$ cat src/rtl/clk_div_prog.sv
// clk_div_prog: programmable 50%-duty clock divider, odd and even N,
// glitch-free divisor update at period boundaries.
// Ports: clk, rst_n (async low), en, load, div_val -> div_out, cur_div,
// upd (apply pulse), err (sticky illegal load). Optional CLK_DIV_PULSE_EN
// adds div_pulse, a one-cycle same-domain strobe per output period.
module clk_div_prog #(
  parameter int WIDTH       = 8,
  parameter int DEFAULT_DIV = 5
) (
  input  logic             clk,
  input  logic             rst_n,
  input  logic             en,
  input  logic             load,
  input  logic [WIDTH-1:0] div_val,
  output logic             div_out,
  output logic [WIDTH-1:0] cur_div,
  output logic             upd,
  output logic             err
`ifdef CLK_DIV_PULSE_EN
  ,
  output logic             div_pulse
`endif
);

  localparam logic [WIDTH-1:0] DEF = WIDTH'(DEFAULT_DIV);
  localparam logic [WIDTH-1:0] MIN = WIDTH'(2);
  localparam logic [WIDTH-1:0] ONE = WIDTH'(1);

  logic [WIDTH-1:0] cnt;
  logic [WIDTH-1:0] shadow;
  logic [WIDTH-1:0] half;
  logic [WIDTH-1:0] last;
  logic             pos_q;
  logic             neg_q;
  logic             pending;
  logic             run;
  logic             bnd;
  logic             low;

  assign half = cur_div >> 1;
  assign last = cur_div - ONE;
  // A started period always completes, even after en drops.
  assign run  = en | (cnt != '0);
  assign bnd  = (cnt == last);
  assign low  = (div_val < MIN);

  always_ff @(posedge clk or negedge rst_n) begin
    if (!rst_n) begin
      cnt     <= '0;
      pos_q   <= 1'b0;
      cur_div <= DEF;
      shadow  <= '0;
      pending <= 1'b0;
      upd     <= 1'b0;
      err     <= 1'b0;
    end else begin
      upd <= bnd & pending;
      if (bnd) begin
        cnt   <= '0;
        pos_q <= 1'b0;
        if (pending)
          cur_div <= shadow;
      end else if (run) begin
        cnt   <= cnt + ONE;
        pos_q <= (cnt < half);
      end else begin
        cnt   <= '0;
        pos_q <= 1'b0;
      end
      // A load on the boundary cycle re-arms pending after the apply.
      if (load) begin
        shadow  <= low ? MIN : div_val;
        pending <= 1'b1;
      end else if (bnd) begin
        pending <= 1'b0;
      end
      err <= err | (load & low);
    end
  end

  // Half-cycle extension only for odd N; masking here keeps div_out
  // a single OR of two flops.
  always_ff @(negedge clk or negedge rst_n) begin
    if (!rst_n)
      neg_q <= 1'b0;
    else
      neg_q <= pos_q & cur_div[0];
  end

  assign div_out = pos_q | neg_q;

`ifdef CLK_DIV_PULSE_EN
  assign div_pulse = rst_n & en & (cnt == '0);
`endif

endmodule

$ cat config.mk
export PLATFORM = ihp-sg13g2
export DESIGN_NAME = clk_div_prog
export DESIGN_NICKNAME = d
export VERILOG_FILES = /design/src/rtl/clk_div_prog.sv
export SDC_FILE = /design/constraint.sdc
export NUM_CORES = 1
export LEC_CHECK = 0
export ABC_AREA = 1
export ABC_CLOCK_PERIOD_IN_PS = 2200
export BUFFER_PORTS_ARGS = -buffer_cell sg13g2_buf_2
export CAP_MARGIN = 40
export CORE_UTILIZATION = 40
export CTS_CLUSTER_SIZE = 6
export DETAILED_ROUTE_END_ITERATION = 6
export GPL_TIMING_DRIVEN = 0
export HOLD_SLACK_MARGIN = 0.08
export SYNTH_ARGS = -nofsm -noshare
export SYNTH_HDL_FRONTEND = slang
export SYNTH_SLANG_ARGS = --single-unit
$ cat constraint.sdc
create_clock -name clk -period 2.2 [get_ports clk]
set_clock_uncertainty 0.1 [all_clocks]
set_input_delay 0.11 -clock clk [delete_from_list [all_inputs] [get_ports clk]]
set_output_delay 0.11 -clock clk [all_outputs]
set_load 0.03 [all_outputs]
==> results.toml <==
[worst_setup_path]
timing.rr.end = "cur_div[1]$_DFFE_PN0P_"
arrival_ns = 1.67
end_kind = "output pin"
r2r_slack_ns = 0.43
max_stage_delay_ns = 0.17
worstSetupPathType = "reg2out"
startpoint_type = "register"
critical_path_required_ns = 1.99
slowest_stage = "dfrbpq_1"
r2r-start = "cur_div[2]$_DFFE_PN1P_"
critical_path.max_fanout = 1
cp_cell_sequence = "nand2b_1, buf_2"
rr_worst_depth = 12

[sta]
hold_violations = 0
rsz0062_at_grt = "no"
setup_violations = 0
slew_viol_final = 0
timing.hold.ws_ns = 0.195
tightest_slew_ns = 0.281
final.setup.tns_ns = 0
slew_headroom_pct = 88.8
drv_fanout = 0

[placement]
dpl.hpwl_um = 3580
port_buffers = 22
place.gp.congestion = 0.480
dp.cells = 216

[floorplanning]
die_h_um = 119
start_util_pct = 42.4
tapcell.inserted = 0
core_area_sq_mm = 0.00663
rows = 21
die_w_um = 119
ios = 23
dieArea_sq_mm = 0.0141

[logic_synthesis]
yosysWarnings = 1
ys_seq_area_share_pct = 50.5
synthDistinctLibCells = 24
synthesis.area_sq_mm = 0.00281
syn_nets = 197
syn_area_per_cell_sq_um = 15.2
syn-instance-count = 185
synth_seq_cells = 29

[detailed_routing]
metal4_length_um = 52
dr.first_iter.drc_count = 86
vias_per_cell = 5.41
first_pass_iters = 4
drc = 0
drt-wirelength-per-cell_um = 20.0
vias = 1299
dr_wl_metal3_um = 2080
ant_nets = 0
drt-metal2-wl_um = 2660
wl_um = 4790

[job]
cap_violations = 0

[clock_tree]
cts_tree = "built"
clock-sinks = 29
cts_buffer_depth = 2
clk_pin_slew_ns = 0.04
cts-root-buf = "buf_4"
clk_latency_ns = 0.22
cts_htree_levels = 3
post_cts_resized = 0
cts_buffers = 9

[worst_hold_path]
hold_class = "in2async"

[power]
p_leak_nw = 216
cellPowerDensity_mw_per_mm2 = 563
vdd_drop_max_uv = 9760

[global_route]
grt_use_total_pct = 5.34
grt-ovfl-total = 0
grt_pass1_vias = 1424
grt_max_degree = 9
antenna_found_initial = 0
grt_pass1_wl_um = 8060

[finish]
syn_to_final_growth_pct = 21.6
n_antenna_cell = 0
layout_commonest_cell = "nand2_1"
final_cell_mix = "32 x nand2_1, 29 x dfrbpq_1, 27 x inv_1"
postLayoutCoreUtil_pct = 51.6
drive_above_1_share_pct = 23.8
fin_cells = 240
final_nets = 251

[outcome]
status = "finished clean"
[through the flow]
step           power [mW]  cell area, sq um  worst slack [ns]
2_1_floorplan        1.47              2810             0.556
3_3_place_gp         1.63              3010             0.308
3_5_place_dp         1.64              3080             0.438
4_1_cts              1.95              3420             0.301
5_1_grt              2.07              3420             0.238
6_report             1.93              3420             0.322
[flip-flops by register name (all words and copies together) (netlist names)]
name,flops
cnt,8
upd,1
neg_q,1
pending,1
shadow,8
cur_div,8
pos_q,1
err,1
[worst max-delay path by stage]
stage,cells past startpoint,startpoint,to
floorplan,1,neg_q$_DFF_NN0_,div_out
global placement,1,rst_n,neg_q$_DFF_NN0_
detailed placement,2,rst_n,neg_q$_DFF_NN0_
CTS,2,neg_q$_DFF_NN0_,div_out
global route,12,cur_div[0]$_DFFE_PN1P_,cur_div[1]$_DFFE_PN0P_
finish,2,neg_q$_DFF_NN0_,div_out
[repair_timing]
item / in CTS / in global routing
hold buffers: 12 / 0
hold endpoints to repair: 11 / 0
setup buffers: 0 / 0
[logic make-up (layout without fill, tap and decap cells)]
| kind of cell | count (synthesis) | count (layout) | synth area share (%) |
|---|---|---|---|
| xor gates and xnor gates | 4 | 4 | 2.06 |
| AOI/OAI and AO/OA | 16 | 16 | 5.48 |
| DFF | 29 | 29 | 50.5 |
| and+or+nand+nor | 101 | 101 | 32.3 |
| muxes | 5 | 5 | 3.23 |
| buffers and inverters | 30 | 85 | 6.45 |
[metal layers]
metal	GRT usage [%]	part of all wire, %
Metal4	0	1.1
Metal3	8.65	43
Metal2	13.3	55
Metal5	0	0
[Yosys cell counts (all sizes together)]
| cell | count | area (sq um) |
|---|---|---|
| a21o | 1 | 12.7 |
| a21oi | 4 | 36.3 |
| a22oi | 3 | 32.5 |
| and3 | 1 | 12.7 |
| buf | 3 | 29.0 |
| dfrbpq | 29 | 1420 |
| inv | 27 | 152 |
| mux2 | 5 | 90.7 |
| nand2 | 49 | 417 |
| nand2b | 2 | 18.1 |
| nand3 | 9 | 81.6 |
| nand4 | 11 | 120 |
| nor2 | 16 | 131 |
| nor2b | 3 | 30.8 |
| nor3 | 7 | 63.5 |
| nor4 | 3 | 32.7 |
| o21ai | 8 | 72.6 |
| xnor2 | 3 | 43.5 |
| xor2 | 1 | 14.5 |
[area by class of cell]
type / count / area, sq um
plain buffers: 3 / 29.0
clock buffers: 9 / 131
clock inverters: 4 / 21.8
fillers: 406 / 3210
inverters: 26 / 147
multi-input cells: 126 / 1210
flip-flops and latches: 29 / 1420
repair buffers: 43 / 461
[report_power, final]
| group | switching, mW | internal [mW] | total, mW |
|---|---|---|---|
| Clock | 0.131 | 0.155 | 0.286 |
| Sequential | 0.125 | 0.924 | 1.05 |
| Combinational | 0.336 | 0.256 | 0.592 |
[worst max-delay path: cells and delay by family (launching register included)]
| kind | cells | cell delay (ns) |
|---|---|---|
| and+or+nand+nor | 1 | 0.07 |
| DFF | 1 | 0.17 |
| buffers and inverters | 1 | 0.11 |
Power figures use the tool's default switching activity.
